<file path="config.mk">
export PLATFORM = ihp-sg13g2
export DESIGN_NAME = pipe_rx_ts_decoder_flat
export DESIGN_NICKNAME = d
export VERILOG_FILES = /design/src/rtl/pipe_rx_ts_decoder_pkg.sv /design/src/rtl/pipe_rx_ts_decoder_if.sv /design/src/rtl/pipe_rx_ts_decoder.sv /design/src/flat_wrapper.sv
export SDC_FILE = /design/constraint.sdc
export NUM_CORES = 1
export LEC_CHECK = 0
export BUFFER_PORTS_ARGS = -buffer_cell sg13g2_buf_2
export CORE_MARGIN = 20
export CORE_UTILIZATION = 45
export DETAILED_ROUTE_END_ITERATION = 8
export GPL_TIMING_DRIVEN = 0
export PLACE_DENSITY = 0.65
export SETUP_SLACK_MARGIN = 0.3
export SYNTH_ARGS = -nofsm -noshare
export SYNTH_HDL_FRONTEND = slang
export SYNTH_SLANG_ARGS = --single-unit
</file>
<file path="constraint.sdc">
create_clock -name CLK -period 2.7 [get_ports CLK]
set_input_delay 0.54 -clock CLK [delete_from_list [all_inputs] [get_ports CLK]]
set_output_delay 0.54 -clock CLK [all_outputs]
set_load 0.01 [all_outputs]
</file>
<file path="src/rtl/pipe_rx_ts_decoder_pkg.sv">
`default_nettype none
// ============================================================================
// Module   : pcie_os_pkg
// Brief    : Ordered-set symbol codes, PIPE status codes, decoder state and
//            TS field record shared by the lane receive decoder.
// Revision : 1.0
// ============================================================================
package pcie_os_pkg;

    localparam logic [7:0] C_COM    = 8'hBC;
    localparam logic [7:0] C_PAD    = 8'hF7;
    localparam logic [7:0] C_IDL    = 8'h7C;
    localparam logic [7:0] C_SKP    = 8'h1C;
    localparam logic [7:0] C_TS1_ID = 8'h4A;
    localparam logic [7:0] C_TS2_ID = 8'h45;

    localparam logic [2:0] C_ST_DECODE_ERR = 3'b100;
    localparam logic [2:0] C_ST_DISP_ERR   = 3'b111;

    typedef enum logic [1:0] {
        S_HUNT   = 2'd0,
        S_FIELDS = 2'd1,
        S_IDENT  = 2'd2,
        S_EIOS   = 2'd3
    } os_state_e;

    typedef struct packed {
        logic       ts_type;
        logic [7:0] link_num;
        logic       link_pad;
        logic [7:0] lane_num;
        logic       lane_pad;
        logic [7:0] n_fts;
        logic [7:0] rate_id;
        logic [7:0] train_ctrl;
    } ts_fields_t;

    function automatic logic is_bad_status(input logic [2:0] status);
        return (status == C_ST_DECODE_ERR) || (status == C_ST_DISP_ERR);
    endfunction

endpackage
`default_nettype wire

</file>
<file path="src/rtl/pipe_rx_ts_decoder_if.sv">
`default_nettype none
// ============================================================================
// Module   : pipe_rx_ts_decoder_if
// Brief    : One lane of PIPE RX symbols in, decoded TS/EIOS events out.
// Revision : 1.0
// ============================================================================
interface pipe_rx_ts_decoder_if #(
    parameter int CNT_WIDTH = 4
);
    logic [7:0]           RxData;
    logic                 RxDataK;
    logic                 RxValid;
    logic [2:0]           RxStatus;
    logic                 clear_cnt;

    logic                 ts_valid;
    logic                 ts_type;
    logic [7:0]           link_num;
    logic                 link_pad;
    logic [7:0]           lane_num;
    logic                 lane_pad;
    logic [7:0]           n_fts;
    logic [7:0]           rate_id;
    logic [7:0]           train_ctrl;
    logic [CNT_WIDTH-1:0] consec_cnt;
    logic                 eios_det;
    logic                 os_err;

    modport master (
        output RxData, RxDataK, RxValid, RxStatus, clear_cnt,
        input  ts_valid, ts_type, link_num, link_pad, lane_num, lane_pad,
               n_fts, rate_id, train_ctrl, consec_cnt, eios_det, os_err
    );

    modport slave (
        input  RxData, RxDataK, RxValid, RxStatus, clear_cnt,
        output ts_valid, ts_type, link_num, link_pad, lane_num, lane_pad,
               n_fts, rate_id, train_ctrl, consec_cnt, eios_det, os_err
    );
endinterface
`default_nettype wire

</file>
<file path="src/rtl/pipe_rx_ts_decoder.sv">
`default_nettype none
// ============================================================================
// Module   : pipe_rx_ts_decoder
// Brief    : Per-lane Gen1/Gen2 TS1/TS2/EIOS decoder with consecutive-TS count.
// Revision : 1.0
// ============================================================================
module pipe_rx_ts_decoder
    import pcie_os_pkg::*;
#(
    parameter int CNT_WIDTH = 4
) (
    input  wire logic           CLK,
    input  wire logic           reset,
    pipe_rx_ts_decoder_if.slave rx
);

    localparam logic [CNT_WIDTH-1:0] C_CNT_MAX = '1;
    localparam logic [CNT_WIDTH-1:0] C_CNT_ONE = CNT_WIDTH'(1);

    os_state_e            state_q, state_d;
    logic [3:0]           sym_idx_q, sym_idx_d;
    logic [7:0]           ident_q, ident_d;
    ts_fields_t           rx_fields_q, rx_fields_d;
    // Last good TS: drives the field outputs and is the reference for the repeat compare.
    ts_fields_t           out_fields_q, out_fields_d;
    logic                 ts_valid_q, ts_valid_d;
    logic                 eios_det_q, eios_det_d;
    logic                 os_err_q, os_err_d;
    logic [CNT_WIDTH-1:0] cnt_q, cnt_d;

    logic       w_sym_ok;
    logic       w_sym_bad;
    logic       w_is_k;
    logic       w_is_com;
    logic [7:0] w_data;
    logic       w_abort;
    logic       w_done;
    ts_fields_t w_new_ts;

    assign w_data    = rx.RxData;
    assign w_is_k    = rx.RxDataK;
    assign w_sym_ok  = rx.RxValid && !is_bad_status(rx.RxStatus);
    assign w_sym_bad = rx.RxValid &&  is_bad_status(rx.RxStatus);
    assign w_is_com  = w_is_k && (w_data == C_COM);

    always_comb begin
        state_d      = state_q;
        sym_idx_d    = sym_idx_q;
        ident_d      = ident_q;
        rx_fields_d  = rx_fields_q;
        out_fields_d = out_fields_q;
        ts_valid_d   = 1'b0;
        eios_det_d   = 1'b0;
        os_err_d     = 1'b0;
        cnt_d        = cnt_q;
        w_abort      = 1'b0;
        w_done       = 1'b0;
        w_new_ts         = rx_fields_q;
        w_new_ts.ts_type = (ident_q == C_TS2_ID);

        if (w_sym_bad && (state_q != S_HUNT)) begin
            w_abort = 1'b1;
        end else if (w_sym_ok) begin
            case (state_q)
                S_HUNT: begin
                    if (w_is_com) begin
                        state_d   = S_FIELDS;
                        sym_idx_d = 4'd1;
                    end
                end
                S_FIELDS: begin
                    if (sym_idx_q == 4'd1) begin
                        if (w_is_k && (w_data == C_SKP)) begin
                            state_d   = S_HUNT;
                            sym_idx_d = 4'd0;
                        end else if (w_is_k && (w_data == C_IDL)) begin
                            state_d   = S_EIOS;
                            sym_idx_d = 4'd1;
                        end else if (!w_is_k || (w_data == C_PAD)) begin
                            rx_fields_d.link_num = w_data;
                            rx_fields_d.link_pad = w_is_k;
                            sym_idx_d            = 4'd2;
                        end else begin
                            w_abort = 1'b1;
                        end
                    end else if (sym_idx_q == 4'd2) begin
                        if (!w_is_k || (w_data == C_PAD)) begin
                            rx_fields_d.lane_num = w_data;
                            rx_fields_d.lane_pad = w_is_k;
                            sym_idx_d            = 4'd3;
                        end else begin
                            w_abort = 1'b1;
                        end
                    end else if (!w_is_k) begin
                        if (sym_idx_q == 4'd3) begin
                            rx_fields_d.n_fts = w_data;
                        end else if (sym_idx_q == 4'd4) begin
                            rx_fields_d.rate_id = w_data;
                        end else begin
                            rx_fields_d.train_ctrl = w_data;
                            state_d                = S_IDENT;
                        end
                        sym_idx_d = sym_idx_q + 4'd1;
                    end else begin
                        w_abort = 1'b1;
                    end
                end
                S_IDENT: begin
                    // Symbol 6 picks the identifier; 7..15 must repeat it exactly.
                    if (!w_is_k &&
                        (((sym_idx_q == 4'd6) && ((w_data == C_TS1_ID) || (w_data == C_TS2_ID))) ||
                         ((sym_idx_q != 4'd6) && (w_data == ident_q)))) begin
                        if (sym_idx_q == 4'd6) begin
                            ident_d = w_data;
                        end
                        if (sym_idx_q == 4'd15) begin
                            w_done    = 1'b1;
                            state_d   = S_HUNT;
                            sym_idx_d = 4'd0;
                        end else begin
                            sym_idx_d = sym_idx_q + 4'd1;
                        end
                    end else begin
                        w_abort = 1'b1;
                    end
                end
                S_EIOS: begin
                    if (w_is_k && (w_data == C_IDL)) begin
                        if (sym_idx_q == 4'd2) begin
                            eios_det_d = 1'b1;
                            state_d    = S_HUNT;
                            sym_idx_d  = 4'd0;
                        end else begin
                            sym_idx_d = sym_idx_q + 4'd1;
                        end
                    end else begin
                        w_abort = 1'b1;
                    end
                end
                default: begin
                    state_d   = S_HUNT;
                    sym_idx_d = 4'd0;
                end
            endcase
        end

        if (w_abort) begin
            os_err_d = 1'b1;
            // A COM that breaks an ordered set is itself the start of the next one.
            if (w_sym_ok && w_is_com) begin
                state_d   = S_FIELDS;
                sym_idx_d = 4'd1;
            end else begin
                state_d   = S_HUNT;
                sym_idx_d = 4'd0;
            end
        end

        if (w_done) begin
            ts_valid_d   = 1'b1;
            out_fields_d = w_new_ts;
            if (!rx.clear_cnt && (w_new_ts == out_fields_q) && (cnt_q != '0)) begin
                cnt_d = (cnt_q == C_CNT_MAX) ? cnt_q : (cnt_q + C_CNT_ONE);
            end else begin
                cnt_d = C_CNT_ONE;
            end
        end else if (w_abort || rx.clear_cnt) begin
            cnt_d = '0;
        end
    end

    always_ff @(posedge CLK) begin
        if (reset) begin
            state_q      <= S_HUNT;
            sym_idx_q    <= 4'd0;
            ident_q      <= 8'd0;
            rx_fields_q  <= '0;
            out_fields_q <= '0;
            ts_valid_q   <= 1'b0;
            eios_det_q   <= 1'b0;
            os_err_q     <= 1'b0;
            cnt_q        <= '0;
        end else begin
            state_q      <= state_d;
            sym_idx_q    <= sym_idx_d;
            ident_q      <= ident_d;
            rx_fields_q  <= rx_fields_d;
            out_fields_q <= out_fields_d;
            ts_valid_q   <= ts_valid_d;
            eios_det_q   <= eios_det_d;
            os_err_q     <= os_err_d;
            cnt_q        <= cnt_d;
        end
    end

    assign rx.ts_valid   = ts_valid_q;
    assign rx.eios_det   = eios_det_q;
    assign rx.os_err     = os_err_q;
    assign rx.consec_cnt = cnt_q;
    assign rx.ts_type    = out_fields_q.ts_type;
    assign rx.link_num   = out_fields_q.link_num;
    assign rx.link_pad   = out_fields_q.link_pad;
    assign rx.lane_num   = out_fields_q.lane_num;
    assign rx.lane_pad   = out_fields_q.lane_pad;
    assign rx.n_fts      = out_fields_q.n_fts;
    assign rx.rate_id    = out_fields_q.rate_id;
    assign rx.train_ctrl = out_fields_q.train_ctrl;

endmodule
`default_nettype wire

</file>
<file path="src/flat_wrapper.sv">
// flat-port wrapper written by rule: the top's interface ports become plain ports
module pipe_rx_ts_decoder_flat import pcie_os_pkg::*;
#(
    parameter int CNT_WIDTH = 4
)
  (CLK, reset, rx_RxData, rx_RxDataK, rx_RxValid, rx_RxStatus, rx_clear_cnt, rx_ts_valid, rx_ts_type, rx_link_num, rx_link_pad, rx_lane_num, rx_lane_pad, rx_n_fts, rx_rate_id, rx_train_ctrl, rx_consec_cnt, rx_eios_det, rx_os_err);
  pipe_rx_ts_decoder_if #(.CNT_WIDTH(CNT_WIDTH)) rx_i ();
  input  wire logic CLK;
  input  wire logic reset;
  input wire logic [$bits(rx_i.RxData)-1:0] rx_RxData;
  input wire logic [$bits(rx_i.RxDataK)-1:0] rx_RxDataK;
  input wire logic [$bits(rx_i.RxValid)-1:0] rx_RxValid;
  input wire logic [$bits(rx_i.RxStatus)-1:0] rx_RxStatus;
  input wire logic [$bits(rx_i.clear_cnt)-1:0] rx_clear_cnt;
  output wire logic [$bits(rx_i.ts_valid)-1:0] rx_ts_valid;
  output wire logic [$bits(rx_i.ts_type)-1:0] rx_ts_type;
  output wire logic [$bits(rx_i.link_num)-1:0] rx_link_num;
  output wire logic [$bits(rx_i.link_pad)-1:0] rx_link_pad;
  output wire logic [$bits(rx_i.lane_num)-1:0] rx_lane_num;
  output wire logic [$bits(rx_i.lane_pad)-1:0] rx_lane_pad;
  output wire logic [$bits(rx_i.n_fts)-1:0] rx_n_fts;
  output wire logic [$bits(rx_i.rate_id)-1:0] rx_rate_id;
  output wire logic [$bits(rx_i.train_ctrl)-1:0] rx_train_ctrl;
  output wire logic [$bits(rx_i.consec_cnt)-1:0] rx_consec_cnt;
  output wire logic [$bits(rx_i.eios_det)-1:0] rx_eios_det;
  output wire logic [$bits(rx_i.os_err)-1:0] rx_os_err;
  assign rx_i.RxData = rx_RxData;
  assign rx_i.RxDataK = rx_RxDataK;
  assign rx_i.RxValid = rx_RxValid;
  assign rx_i.RxStatus = rx_RxStatus;
  assign rx_i.clear_cnt = rx_clear_cnt;
  assign rx_ts_valid = rx_i.ts_valid;
  assign rx_ts_type = rx_i.ts_type;
  assign rx_link_num = rx_i.link_num;
  assign rx_link_pad = rx_i.link_pad;
  assign rx_lane_num = rx_i.lane_num;
  assign rx_lane_pad = rx_i.lane_pad;
  assign rx_n_fts = rx_i.n_fts;
  assign rx_rate_id = rx_i.rate_id;
  assign rx_train_ctrl = rx_i.train_ctrl;
  assign rx_consec_cnt = rx_i.consec_cnt;
  assign rx_eios_det = rx_i.eios_det;
  assign rx_os_err = rx_i.os_err;
  pipe_rx_ts_decoder #(.CNT_WIDTH(CNT_WIDTH)) u_core (.CLK(CLK), .reset(reset), .rx(rx_i));
endmodule
</file>
; ---- After elaboration in Yosys (flattened, before gate mapping)
; Cells that the tools add are included.
[word_totals]
ff_bits = 106
latch_bits = 0
mem_bits_rw = 0
rom_bits = 0
inputBits = 16
out_inout_bits = 50
n_memories = 0
[op_classes]
add_sub_neg = 2
n_mul = 0
div_mod_pow = 0
magnitude_cmp = 0
eq_ne = 37
n_shift = 0
mux = 57
bitwise_logic = 10
n_reduce_logical = 35
[ops]
columns = op, n
row1 = two-way mux 4 bit, 19
row2 = == test 43 bit, 1
row3 = == test 8 x 7 -> 1 bit (second input constant), 4
row4 = two-way mux 2 bit, 15
row5 = AND reduction 8 bit, 3
row6 = two-way mux 1 bit, 20
row7 = == test 8 bit (second input constant), 2
row8 = != test 4 x 2 -> 1 bit (second input constant), 4
row9 = one-hot mux 4 bit (4 select lines), 1
row10 = != test 3 x 1 -> 1 bit (second input constant), 5
row11 = AND reduction 7 bit, 2
row12 = logical AND 1 bit, 12
row13 = AND reduction 12 bit, 1
row14 = != test 5 x 2 -> 1 bit (second input constant), 2
row15 = NOT 1 bit, 10
row16 = adder 4 x 1 -> 4 bit (second input constant), 2
row17 = == test 4 x 2 -> 1 bit (second input constant), 2
row18 = == test 4 x 3 -> 1 bit (second input constant), 2
row19 = == test 4 bit (second input constant), 2
row20 = == test 8 x 5 -> 1 bit (second input constant), 1
row21 = == test 8 bit, 1
row22 = one-hot mux 2 bit (4 select lines), 1
row23 = == test 3 bit (second input constant), 2
row24 = != test 6 x 5 -> 1 bit (second input constant), 1
row25 = 17 further kinds, 26

; ---- Longest topological paths before layout
; Gate-level depths: netlist (run 1).
[depth]
depth_word = 12
ltp_mapped = 10

; ---- Least setup slack after synthesis (run 1)
; No wires, ideal clock.
[synth_path]
path_type = input -> register
from = input rx_RxData[7]
to = register u_core.cnt_q[2] (netlist: u_core.rx.consec_cnt[2])
setup_time_ns = 0.139
t_arrival_ns = 1.767
t_required_ns = 2.561
slack_ns = 0.795
cell_stages = 9
cell_sequence = buf_8 > nand3b_1 > or4_1 > nand3_1 > nand4_1 > o21ai_1 > buf_4 > nand3_1 > a221oi_1
[synth_via]
elab_chain_cells = 12
word_cells_on_any_way = 33
classes_between = 7 x eq/ne / 15 x mux / 11 x reduce/logical
[synth_lines]
columns = element, line
row1 = from (decl), flat_wrapper.sv:10  ; input wire logic [$bits(rx_i.RxData)-1:0] rx_RxData;
row2 = == test 8 bit / == test 8 x 7 -> 1 bit (equally long branches), "pipe_rx_ts_decoder.sv:79, pipe_rx_ts_decoder.sv:87, pipe_rx_ts_decoder.sv:111"
row3 = "logical OR 1 bit, on equally long branches", "pipe_rx_ts_decoder.sv:79, pipe_rx_ts_decoder.sv:87, pipe_rx_ts_decoder.sv:111"
row4 = two-way mux 1 bit / logical AND 1 bit (equally long branches), "pipe_rx_ts_decoder.sv:79, pipe_rx_ts_decoder.sv:87, pipe_rx_ts_decoder.sv:111"
row5 = two-way mux 1 bit / logical OR 1 bit (equally long branches), "pipe_rx_ts_decoder.sv:76, pipe_rx_ts_decoder.sv:111"
row6 = two-way mux 1 bit / logical AND 1 bit (equally long branches), "pipe_rx_ts_decoder.sv:73, pipe_rx_ts_decoder.sv:110"
row7 = "two-way mux 1 bit, on equally long branches", "pipe_rx_ts_decoder.sv:72, pipe_rx_ts_decoder.sv:110"
row8 = one-hot mux 1 bit (3 select lines), pipe_rx_ts_decoder.sv:64  ; case (state_q)
row9 = two-way mux 1 bit, pipe_rx_ts_decoder.sv:63  ; end else if (w_sym_ok) begin
row10 = two-way mux 1 bit, pipe_rx_ts_decoder.sv:61  ; if (w_sym_bad && (state_q != S_HUNT)) begin
row11 = logical OR 1 bit, pipe_rx_ts_decoder.sv:167  ; end else if (w_abort || rx.clear_cnt) begin
row12 = nonzero test 2 bit (no line), n/a
row13 = AND reduction 2 bit (no line), n/a
row14 = to (signal assigned), pipe_rx_ts_decoder.sv:192  ; cnt_q <= cnt_d;
row15 = to (decl), pipe_rx_ts_decoder.sv:29  ; logic [CNT_WIDTH-1:0] cnt_q, cnt_d;
; Parallel ways exist; a longest one is shown, timed or not.
; A chain may end at the register's enable or synchronous reset.

; ---- Final worst setup path (run 1)
[layout_path]
from = input rx_RxData[1]
to = register u_core.out_fields_q (netlist bit u_core.rx.lane_pad)
[layout_via]
elab_chain_cells = 9
word_cells_on_any_way = 12
classes_between = 3 x eq/ne / 4 x mux / 5 x reduce/logical
[layout_lines]
columns = element, line
row1 = == test 8 x 7 -> 1 bit, pipe_rx_ts_decoder.sv:111  ; (((sym_idx_q == 4'd6) && ((w_data == C_TS1_ID) || (w_data == C_TS2_ID))) ||
row2 = logical OR 1 bit, pipe_rx_ts_decoder.sv:111
row3 = logical AND 1 bit, pipe_rx_ts_decoder.sv:111
row4 = logical OR 1 bit (*), pipe_rx_ts_decoder.sv:111
row5 = logical AND 1 bit (*), pipe_rx_ts_decoder.sv:110  ; if (!w_is_k &&
row6 = two-way mux 1 bit (*), pipe_rx_ts_decoder.sv:110
row7 = two-way mux 1 bit (*), pipe_rx_ts_decoder.sv:64
row8 = two-way mux 1 bit (*), pipe_rx_ts_decoder.sv:63
row9 = two-way mux 1 bit (*), pipe_rx_ts_decoder.sv:61
row10 = to (signal assigned), pipe_rx_ts_decoder.sv:188  ; out_fields_q <= out_fields_d;
row11 = to (decl), pipe_rx_ts_decoder.sv:25  ; ts_fields_t out_fields_q, out_fields_d;
; Mark *: on every way between the ends. The rest lies on a longest branch, timed or not.

==> flow_summary.yaml, run 1 <==
run_status:
  status: "finished with violations"
  violations: "fanout limit"
finish:
  multiInputGateArea_mm2: 0.00478
  final_nets: 893
  antenna_cells: 0
  fill_cells: 1270
  final_cell_area_mm2: 0.0129
  syn_to_final_growth_pct: 22.5
  instances_no_fill: 881
  drive_gt1_share_pct: 10.4
  seq_area_mm2: 0.00519
power:
  power_density_mw_per_mm2: 279
  p_total_uw: 3600
  peakVddDrop_mv: 11.2
  leakagePower_uw: 0.656
drt:
  wl_mm: 25.2
  dr.pass1.iters: 5
  via_per_inst: 5.94
  routedWlPerCell_um: 28.6
  drt_iter0_drc: 308
  drcViolationCount: 0
  wl_metal2_mm: 12.4
  topRoutingLayerUsed: "Metal5"
  wl_metal4_mm: 1.01
  vias: 5229
  wl_metal3_mm: 11.6
  ant_nets: 0
die:
  nWellTaps: 0
  die_area_mm2: 0.0372
  fp.dieH_um: 193
  initial_core_util_pct: 46.8
  fp.dieW_um: 193
  pin_count: 66
  core_area_mm2: 0.0225
  rows: 39
timing:
  drv_fanout: 1
  drv_slew: 0
  setup_violations: 0
  fmax_mhz: 436
  hold_slack_ns: 0.296
  fin_crit_sh_pct: 85.0
  finalHoldViolations: 0
  finClkSkew_ns: 0.00680
  period_minus_slack_ns: 2.30
  worst_pin_slew_ns: 0.446
  timing.slew.headroom_pct: 82.2
  rsz0062_at_grt: "false"
  finalSetupTns_ns: 0
synthesis:
  synth_area_leaders: "dfrbpq_1 (49%), nand2_1 (9.4%), a21oi_1 (7.8%)"
  avgSynthCellArea_um2: 16.1
  yosysTopAreaCell: "dfrbpq_1"
  synthTopCellsByCount: "nand2_1 (137), dfrbpq_1 (106), a21oi_1 (91)"
  yosysUniqueCellTypes: 34
  synth.most_common_cell: "nand2_1"
  syn_area_mm2: 0.0105
  synth_cells: 655
  synth-seq-area-share_pct: 49.3
  synth-seq-cells: 106
  synth_warnings: 1
  synth_flop_cell: "dfrbpq_1"
  synth_top_area_share_pct: 49.3
cts:
  post_cts.repair.setup_buffers: 0
  cts_sinks: 106
  insertion_delay_ns: 0.30
  numCtsBuffers: 17
  htree_levels: 4
  clkSlewWorstSetupHoldPaths_ns: 0.03
  cts_resized: 0
  cts_root_buf: "buf_8"
  cts_tree: "built"
  clockBufferDepth: 2
  postCtsHoldBufs: 0
critical_path:
  start_kind: "primary input"
  end_kind: "flip-flop"
  critPathRequiredTime_ns: 2.87
  path_max_fanout: 8
  crit_type: "in2reg"
  rrSetupSlack_ns: 0.56
  arrival_ns: 2.46
grt:
  antenna_found_initial: 0
  grt_pass1_vias: 5178
  grt.total_usage_pct: 9.32
  grt_pass1_wl_mm: 37.8
  grt_start_max_net_pins: 17
  grt-ovfl-total: 0
placement:
  dp.final_hpwl_mm: 20.0
  place.gp.congestion: 0.504
  port_buffers: 59
  dp.cells: 858
  placed_cell_area_mm2: 0.0121
worst_hold_path:
  min_path_type: "reg2reg"
run:
  max_cap_violations: 0
## kinds of logic (layout without fill, tap and decap cells)
| group | Yosys count | after routing | share of synthesized area, % |
|---|---|---|---|
| other | 1 | 106 | 0.0689 |
| xor gates and xnor gates | 54 | 54 | 7.45 |
| AOI/OAI and AO/OA | 123 | 123 | 11.0 |
| and+or+nand+nor | 287 | 287 | 23.7 |
| muxes | 19 | 19 | 3.27 |
| DFF | 106 | 106 | 49.3 |
| buffers and inverters | 65 | 186 | 5.22 |
## stage by stage
stage,worst slack (ns),utilization [%]
6_report,0.405,57.3
5_1_grt,0.321,57.3
4_1_cts,0.424,57.3
3_5_place_dp,0.0987,53.8
3_3_place_gp,0.352,52.5
2_1_floorplan,0.795,-
## routing by layer
layer | vias up | track usage [%]
Metal1 | 2642 | -
Metal2 | 2417 | 22.3
Metal3 | 164 | 15.5
Metal4 | 6 | 0.290
Metal5 | - | 0
## worst max-delay path, stage by stage
cell     delay (ns)
buf_2          0.06
buf_2          0.13
buf_1          0.27
xor2_1         0.13
nor2_1         0.09
and4_1         0.20
or2_1          0.10
and3_1         0.12
buf_1          0.21
buf_1          0.17
buf_1          0.25
nand2_1        0.10
a21oi_1        0.10
## cell usage in the layout, fill, tap and decap left out, types with 2 or more instances in the layout
cell type  instances
nand2_1          137
dfrbpq_1         106
tiehi            106
a21oi_1           91
buf_1             77
buf_2             64
xnor2_1           45
and2_1            25
o21ai_1           23
inv_1             21
nor2_1            19
nand4_1           19
mux2_1            19
buf_16            17
nand3_1           17
nor2b_1           12
nand2b_1          12
nor3_1            11
xor2_1             9
nor4_1             7
and4_1             6
a221oi_1           5
buf_4              4
and3_1             4
or2_1              4
nand3b_1           4
buf_8              3
or4_1              3
or3_1              3
a21o_1             2
a22oi_1            2
nor4_2             2
## path summary, 6_finish.rpt
path         cells after the start                             start                               to
max reg2reg                     12  u_core.sym_idx_q[1]$_SDFFE_PP0P_  u_core.rx.lane_pad$_SDFFE_PP0P_
min                              1    u_core.ident_q[4]$_SDFFE_PP0P_   u_core.ident_q[4]$_SDFFE_PP0P_
max                             13                      rx_RxData[1]  u_core.rx.lane_pad$_SDFFE_PP0P_
min reg2reg                      1    u_core.ident_q[4]$_SDFFE_PP0P_   u_core.ident_q[4]$_SDFFE_PP0P_
## flip-flops by register name, summed over array words and instances (netlist names)
name	count
u_core.rx_fields_q	42
u_core.ident_q	8
u_core.rx.lane_num	8
u_core.rx.link_num	8
u_core.rx.n_fts	8
u_core.rx.rate_id	8
u_core.rx.train_ctrl	8
u_core.rx.consec_cnt	4
u_core.sym_idx_q	4
u_core.state_q	2
u_core.rx.eios_det	1
u_core.rx.lane_pad	1
u_core.rx.link_pad	1
u_core.rx.os_err	1
u_core.rx.ts_type	1
u_core.rx.ts_valid	1
## layout make-up
class                           count  area share [%]
Sequential cell                   106            40.3
Multi-Input combinational cell    483            37.1
Timing Repair Buffer               98            6.37
Tie cell                          106            5.97
Clock buffer                       17            5.81
Buffer                             50            3.63
Inverter                           15           0.633
Clock inverter                      6           0.253
## power breakdown
| part | internal (µW) | switching, µW |
|---|---|---|
| clock | 894 | 467 |
| sequential | 2130 | 0.0794 |
| combinational | 30.4 | 81.5 |
| total | 3050 | 549 |
(Power assumes the default switching activity.)
==> run 2, diff against run 1 <==
==> constraint.sdc (replaced) <==
create_clock -name CLK -period 2.7 [get_ports CLK]
set_input_delay 0.135 -clock CLK [delete_from_list [all_inputs] [get_ports CLK]]
set_output_delay 0.135 -clock CLK [all_outputs]
set_load 0.01 [all_outputs]
==> run 2 against run 1 <==
Effect of this change: the run still ends with fanout limit unresolved; setup slack improved by 0.17 ns; final cell count increased by 0.23%; die area unchanged; non-clock buffer count increased by 2; combinational power about the same; critical path depth decreased by 2; first-iteration DRC count decreased by 3.2%; total power about the same; core utilization increased by 0.13 points; highest routed layer unchanged.
==> flow_summary.yaml, run 2 (synthesized netlist as in run 1, its figures left out) <==
cts:
  cts_tree: "built"
  clockBufferDepth: 2
  cts_resized: 0
  clkSlewWorstSetupHoldPaths_ns: 0.03
  numCtsBuffers: 17
  cts_sinks: 106
  insertion_delay_ns: 0.30
  cts_root_buf: "buf_8"
  post_cts.repair.setup_buffers: 0
  postCtsHoldBufs: 2
  htree_levels: 4
drt:
  drcViolationCount: 0
  drt_iter0_drc: 298
  ant_nets: 0
  wl_mm: 25.1
  routedWlPerCell_um: 28.4
  dr.pass1.iters: 4
  vias: 5168
  via_per_inst: 5.85
critical_path:
  cp_top_family: "simple AND/OR/NAND/NOR gates"
  crit_type: "in2reg"
  crit_path_max_incr_delay_ns: 0.37
  arrival_ns: 2.28
  reg2reg_depth: 12
  crit_slowest_cell: "dlygate4sd3_1"
  worstPathCellList: "dlygate4sd3_1 -> buf_8 -> buf_1 -> nand3b_1 -> or4_1 -> nand3_1 -> nand4_1 -> o21ai_1 -> buf_4 -> nand3_1 -> a221oi_1"
  critPathRequiredTime_ns: 2.86
  r2r-end: "u_core.rx.lane_pad$_SDFFE_PP0P_"
  path_max_fanout: 8
  worstReg2RegStart: "u_core.sym_idx_q[1]$_SDFFE_PP0P_"
  cp_common_cell: "nand3_1"
  crit_buf_inv: 4
  end_kind: "flip-flop"
  start_kind: "primary input"
  rrSetupSlack_ns: 0.58
placement:
  place.gp.congestion: 0.504
  port_buffers: 59
  dp_slack_ns: 0.504
  dp.final_hpwl_mm: 20.0
finish:
  antenna_cells: 0
  final_common_cell: "nand2_1"
  drive_gt1_share_pct: 10.2
  syn_to_final_growth_pct: 22.8
  final_nets: 895
  largest_register_ffs: 42
  top_register: "u_core.rx_fields_q"
  layout_common_cells: "nand2_1 (137), dfrbpq_1 (106), tiehi (106), a21oi_1 (91), buf_1 (79)"
  fill_cells: 1267
  final_util_pct: 57.4
worst_hold_path:
  holdPathEnd: "u_core.rx_fields_q[16]$_SDFFE_PP0P_"
  min_path_type: "in2reg"
  holdPathStages: 3
  hold_path.startpoint: "rx_RxData[0]"
timing:
  drv_fanout: 1
  worst_pin_slew_ns: 0.457
  setup_ws_ns: 0.573
  rsz0062_at_grt: "false"
  timing.slew.headroom_pct: 81.8
  drv_slew: 0
  finalSetupTns_ns: 0
  finalHoldViolations: 0
  fmax_mhz: 470
  period_minus_slack_ns: 2.13
  setup_violations: 0
  finClkSkew_ns: 0.00667
  fin_crit_sh_pct: 78.8
die:
  pin_count: 66
  nWellTaps: 0
  rows: 39
  die_area_mm2: 0.0372
  core_area_mm2: 0.0225
  fp.dieH_um: 193
  fp.dieW_um: 193
  initial_core_util_pct: 46.8
power:
  peakVddDrop_mv: 11.2
  power_density_mw_per_mm2: 278
  p_total_uw: 3600
  leakagePower_uw: 0.655
grt:
  antenna_found_initial: 0
  grt_use_metal3_pct: 15.4
  grt_pass1_vias: 5183
  grt.busiest_layer: "Metal2"
  grt.total_usage_pct: 9.31
  grtUsagemetal4_pct: 0.290
  grt_start_max_net_pins: 17
  grt_pass1_wl_mm: 37.8
  grt-ovfl-total: 0
  use_metal2_pct: 22.3
run_status:
  status: "finished with violations"
  violations: "fanout limit"
run:
  max_cap_violations: 0
==> run 2: per-stage QoR <==
step	hold slack (ns)	std cells	cell area, µm²
after floorplan	0.273	760	11300
after global placement	0.287	819	11800
after detailed placement	0.289	858	12100
after CTS	0.000337	883	12900
after global routing	0.0175	883	12900
final	0.0121	883	12900
==> run 2: worst max path at each step <==
stage	startpoint	to	slack (ns)	cells after the start
6_report	rx_RxData[4]	u_core.rx.consec_cnt[2]$_SDFFE_PP0P_	0.57	11
5_1_grt	u_core.sym_idx_q[3]$_SDFFE_PP0P_	u_core.rx.consec_cnt[2]$_SDFFE_PP0P_	0.42	11
4_1_cts	rx_RxData[4]	u_core.rx.consec_cnt[2]$_SDFFE_PP0P_	0.58	11
3_5_place_dp	rx_RxData[2]	u_core.rx.train_ctrl[2]$_SDFFE_PP0P_	0.50	13
3_3_place_gp	rx_RxData[2]	u_core.rx.train_ctrl[3]$_SDFFE_PP0P_	0.76	11
2_1_floorplan	rx_RxData[7]	u_core.rx.consec_cnt[2]$_SDFFE_PP0P_	1.20	9
==> run 2: power by group <==
part	switching, µW	internal, µW
clock	465	894
sequential	0.0800	2130
combinational	81.0	31.6
==> run 2: layout make-up <==
class / instances / area [µm²] / share of cell area, %
timing repair buffer: 100 / 851 / 6.59
tie: 106 / 769 / 5.95
clock buffer: 17 / 749 / 5.80
buffer: 50 / 468 / 3.62
multi-input combinational: 483 / 4780 / 37.0
sequential: 106 / 5190 / 40.2
clock inverter: 6 / 32.7 / 0.253
inverter: 15 / 81.6 / 0.632
==> run 2: layer usage <==
metal / wire [µm] / vias to the layer above
Metal5: 13 / -
Metal4: 1130 / 3
Metal3: 11700 / 151
Metal2: 12200 / 2367
Metal1: - / 2647
==> run 2: tightest hold or removal path: stages <==
cell     delay (ns)
buf_16         0.06
nand2_1        0.03
a21oi_1        0.05
==> run 3, diff against run 2 <==
--- a/config.mk
+++ b/config.mk
@@ -10,7 +10,7 @@
 export CORE_UTILIZATION = 45
 export DETAILED_ROUTE_END_ITERATION = 8
 export GPL_TIMING_DRIVEN = 0
-export PLACE_DENSITY = 0.65
+export PLACE_DENSITY = 0.68
 export SETUP_SLACK_MARGIN = 0.3
 export SYNTH_ARGS = -nofsm -noshare
 export SYNTH_HDL_FRONTEND = slang
==> constraint.sdc (replaced) <==
create_clock -name CLK -period 1.9 [get_ports CLK]
set_input_delay 0.095 -clock CLK [delete_from_list [all_inputs] [get_ports CLK]]
set_output_delay 0.095 -clock CLK [all_outputs]
set_load 0.01 [all_outputs]
==> run 3 against run 2 <==
Effect of this change: the run still ends with fanout limit unresolved; final cell count up 6.5%; first-iteration DRC count up 12%; die area unchanged; via count up 6.6%; sequential power up 42%; critical path type is now reg2reg; largest power group unchanged.
==> flow_summary.yaml, run 3 (synthesized netlist as in run 1, its figures left out) <==
finish:
  top_register: "u_core.rx_fields_q"
  final_util_pct: 62.2
  final_cell_area_mm2: 0.0140
  layout_common_cells: "nand2_1 (129), tiehi (106), dfrbpq_1 (104), buf_1 (85), buf_2 (84)"
  drive_gt1_share_pct: 18.3
  final_common_cell: "nand2_1"
  largest_register_ffs: 42
  antenna_cells: 0
  syn_to_final_growth_pct: 32.9
  final_nets: 952
  fill_cells: 1142
die:
  initial_core_util_pct: 46.8
  fp.dieH_um: 193
  fp.dieW_um: 193
  pin_count: 66
  die_area_mm2: 0.0372
  core_area_mm2: 0.0225
  rows: 39
  nWellTaps: 0
drt:
  topRoutingLayerUsed: "Metal5"
  drcViolationCount: 0
  wl_metal2_mm: 14.1
  wl_metal4_mm: 1.42
  wl_metal3_mm: 11.8
  via_per_inst: 5.86
  ant_nets: 0
  wl_mm: 27.3
  dr.pass1.iters: 4
  routedWlPerCell_um: 29.0
  drt_iter0_drc: 334
  vias: 5508
power:
  clock_power_share_pct: 37.8
  internal_power_uw: 4340
  comb_power_share_pct: 3.5
  leakagePower_uw: 0.625
  seqPwrFrac_pct: 58.7
  p_sw_uw: 798
  sw_frac_of_total_pct: 15.5
  power_density_mw_per_mm2: 368
  peakVddDrop_mv: 22.2
critical_path:
  crit_type: "reg2reg"
  arrival_ns: 1.98
  reg2reg_depth: 17
  path_max_fanout: 5
  end_kind: "flip-flop"
  critPathRequiredTime_ns: 2.09
  start_kind: "flip-flop"
run_status:
  status: "finished with violations"
  violations: "fanout limit"
timing:
  timing.slew.headroom_pct: 86.7
  worst_pin_slew_ns: 0.334
  finalHoldViolations: 0
  fmax_mhz: 558
  period_minus_slack_ns: 1.79
  drv_fanout: 1
  setup_violations: 0
  rsz0062_at_grt: "true"
  drv_slew: 0
  finClkSkew_ns: 0.0107
  hold_slack_ns: 0.110
  fin_crit_sh_pct: 94.3
cts:
  clockBufferDepth: 2
  htree_levels: 4
  insertion_delay_ns: 0.31
  numCtsBuffers: 17
  cts_tree: "built"
  cts_root_buf: "buf_8"
  cts_sinks: 106
  clkSlewWorstSetupHoldPaths_ns: 0.03
grt:
  antenna_found_initial: 0
  grt_start_max_net_pins: 17
  grt-ovfl-total: 0
  grt_pass1_vias: 5353
  grt.total_usage_pct: 9.67
  grt_pass1_wl_mm: 39.4
placement:
  placed_cell_area_mm2: 0.0121
  place.gp.congestion: 0.492
  port_buffers: 59
  dp.final_hpwl_mm: 20.2
run:
  max_cap_violations: 0
worst_hold_path:
  min_path_type: "in2reg"
  holdPathStages: 3
-- run 3: cell count changes in the layout (fill, tap and decap cells not counted), moves of 3 or more --
cell / before / now
buf_8: 3 / 20
a21oi_1: 91 / 77
nor3_1: 11 / 7
buf_16: 17 / 20
buf_2: 62 / 84
nor3_2: 1 / 5
a21oi_2: 0 / 14
buf_1: 79 / 85
buf_4: 4 / 11
nand2_1: 137 / 129
nand2_2: 0 / 8
-- run 3: power by group through the flow --
stage                     Clock [µW]  Sequential (µW)  Combinational (µW)
after global routing            2040             3020                 194
after detailed placement           0             3050                 155
after CTS                       1970             3020                 165
after global placement             0             3050                 135
after floorplan                    0             3050                89.7
final                           1940             3020                 178
-- run 3: metal layers --
layer,vias up,GRT usage (%)
Metal5,-,0
Metal2,2538,23.9
Metal4,2,0.617
Metal3,201,15.2
Metal1,2767,-
-- run 3: cell type report --
type,instances,area (µm²),area share [%]
tie cells,106,769,5.50
flip-flops and latches,106,5200,37.1
repair buffers,157,1620,11.6
plain buffers,50,613,4.38
multi-input cells,483,4930,35.2
inverters,15,83.5,0.597
clock buffers,17,749,5.36
clock inverters,6,32.7,0.233
-- run 3: critical path: stages, from the launching register on --
cell	delay [ns]
dfrbpq_1	0.20
buf_8	0.08
nor2b_2	0.15
nand2_2	0.09
nor3_2	0.15
buf_1	0.11
buf_2	0.08
buf_1	0.07
buf_2	0.08
buf_2	0.08
buf_1	0.07
buf_1	0.08
buf_1	0.08
buf_1	0.07
buf_1	0.06
buf_2	0.07
a21oi_2	0.07
and2_1	0.09
-- run 3: worst paths after layout --
path                               startpoint                                  end  slack (ns)
min                                     reset  u_core.rx_fields_q[22]$_SDFFE_PP0P_        0.11
max          u_core.sym_idx_q[2]$_SDFFE_PP0P_       u_core.ident_q[5]$_SDFFE_PP0P_        0.11
min reg2reg    u_core.ident_q[7]$_SDFFE_PP0P_       u_core.ident_q[7]$_SDFFE_PP0P_        0.31
max reg2reg  u_core.sym_idx_q[2]$_SDFFE_PP0P_       u_core.ident_q[5]$_SDFFE_PP0P_        0.11
-- run 3: timing repair --
item,CTS,global route
setup endpoints to repair,90,82
gates resized for setup,53,65
pin swaps,14,18
hold endpoints to repair,7,0
setup buffers,33,22
cloned,0,0
hold buffers,4,0
-- run 3: per-stage QoR --
stage / total power, µW / std cells / TNS [ns] / worst slack, ns
5_1_grt: 5250 / 940 / 0 / 0.0344
4_1_cts: 5150 / 918 / 0 / 0.255
2_1_floorplan: 3140 / 760 / 0 / 0.409
3_3_place_gp: 3180 / 819 / 0 / 0.00383
3_5_place_dp: 3200 / 858 / -6.70 / -0.264
6_report: 5140 / 940 / 0 / 0.109
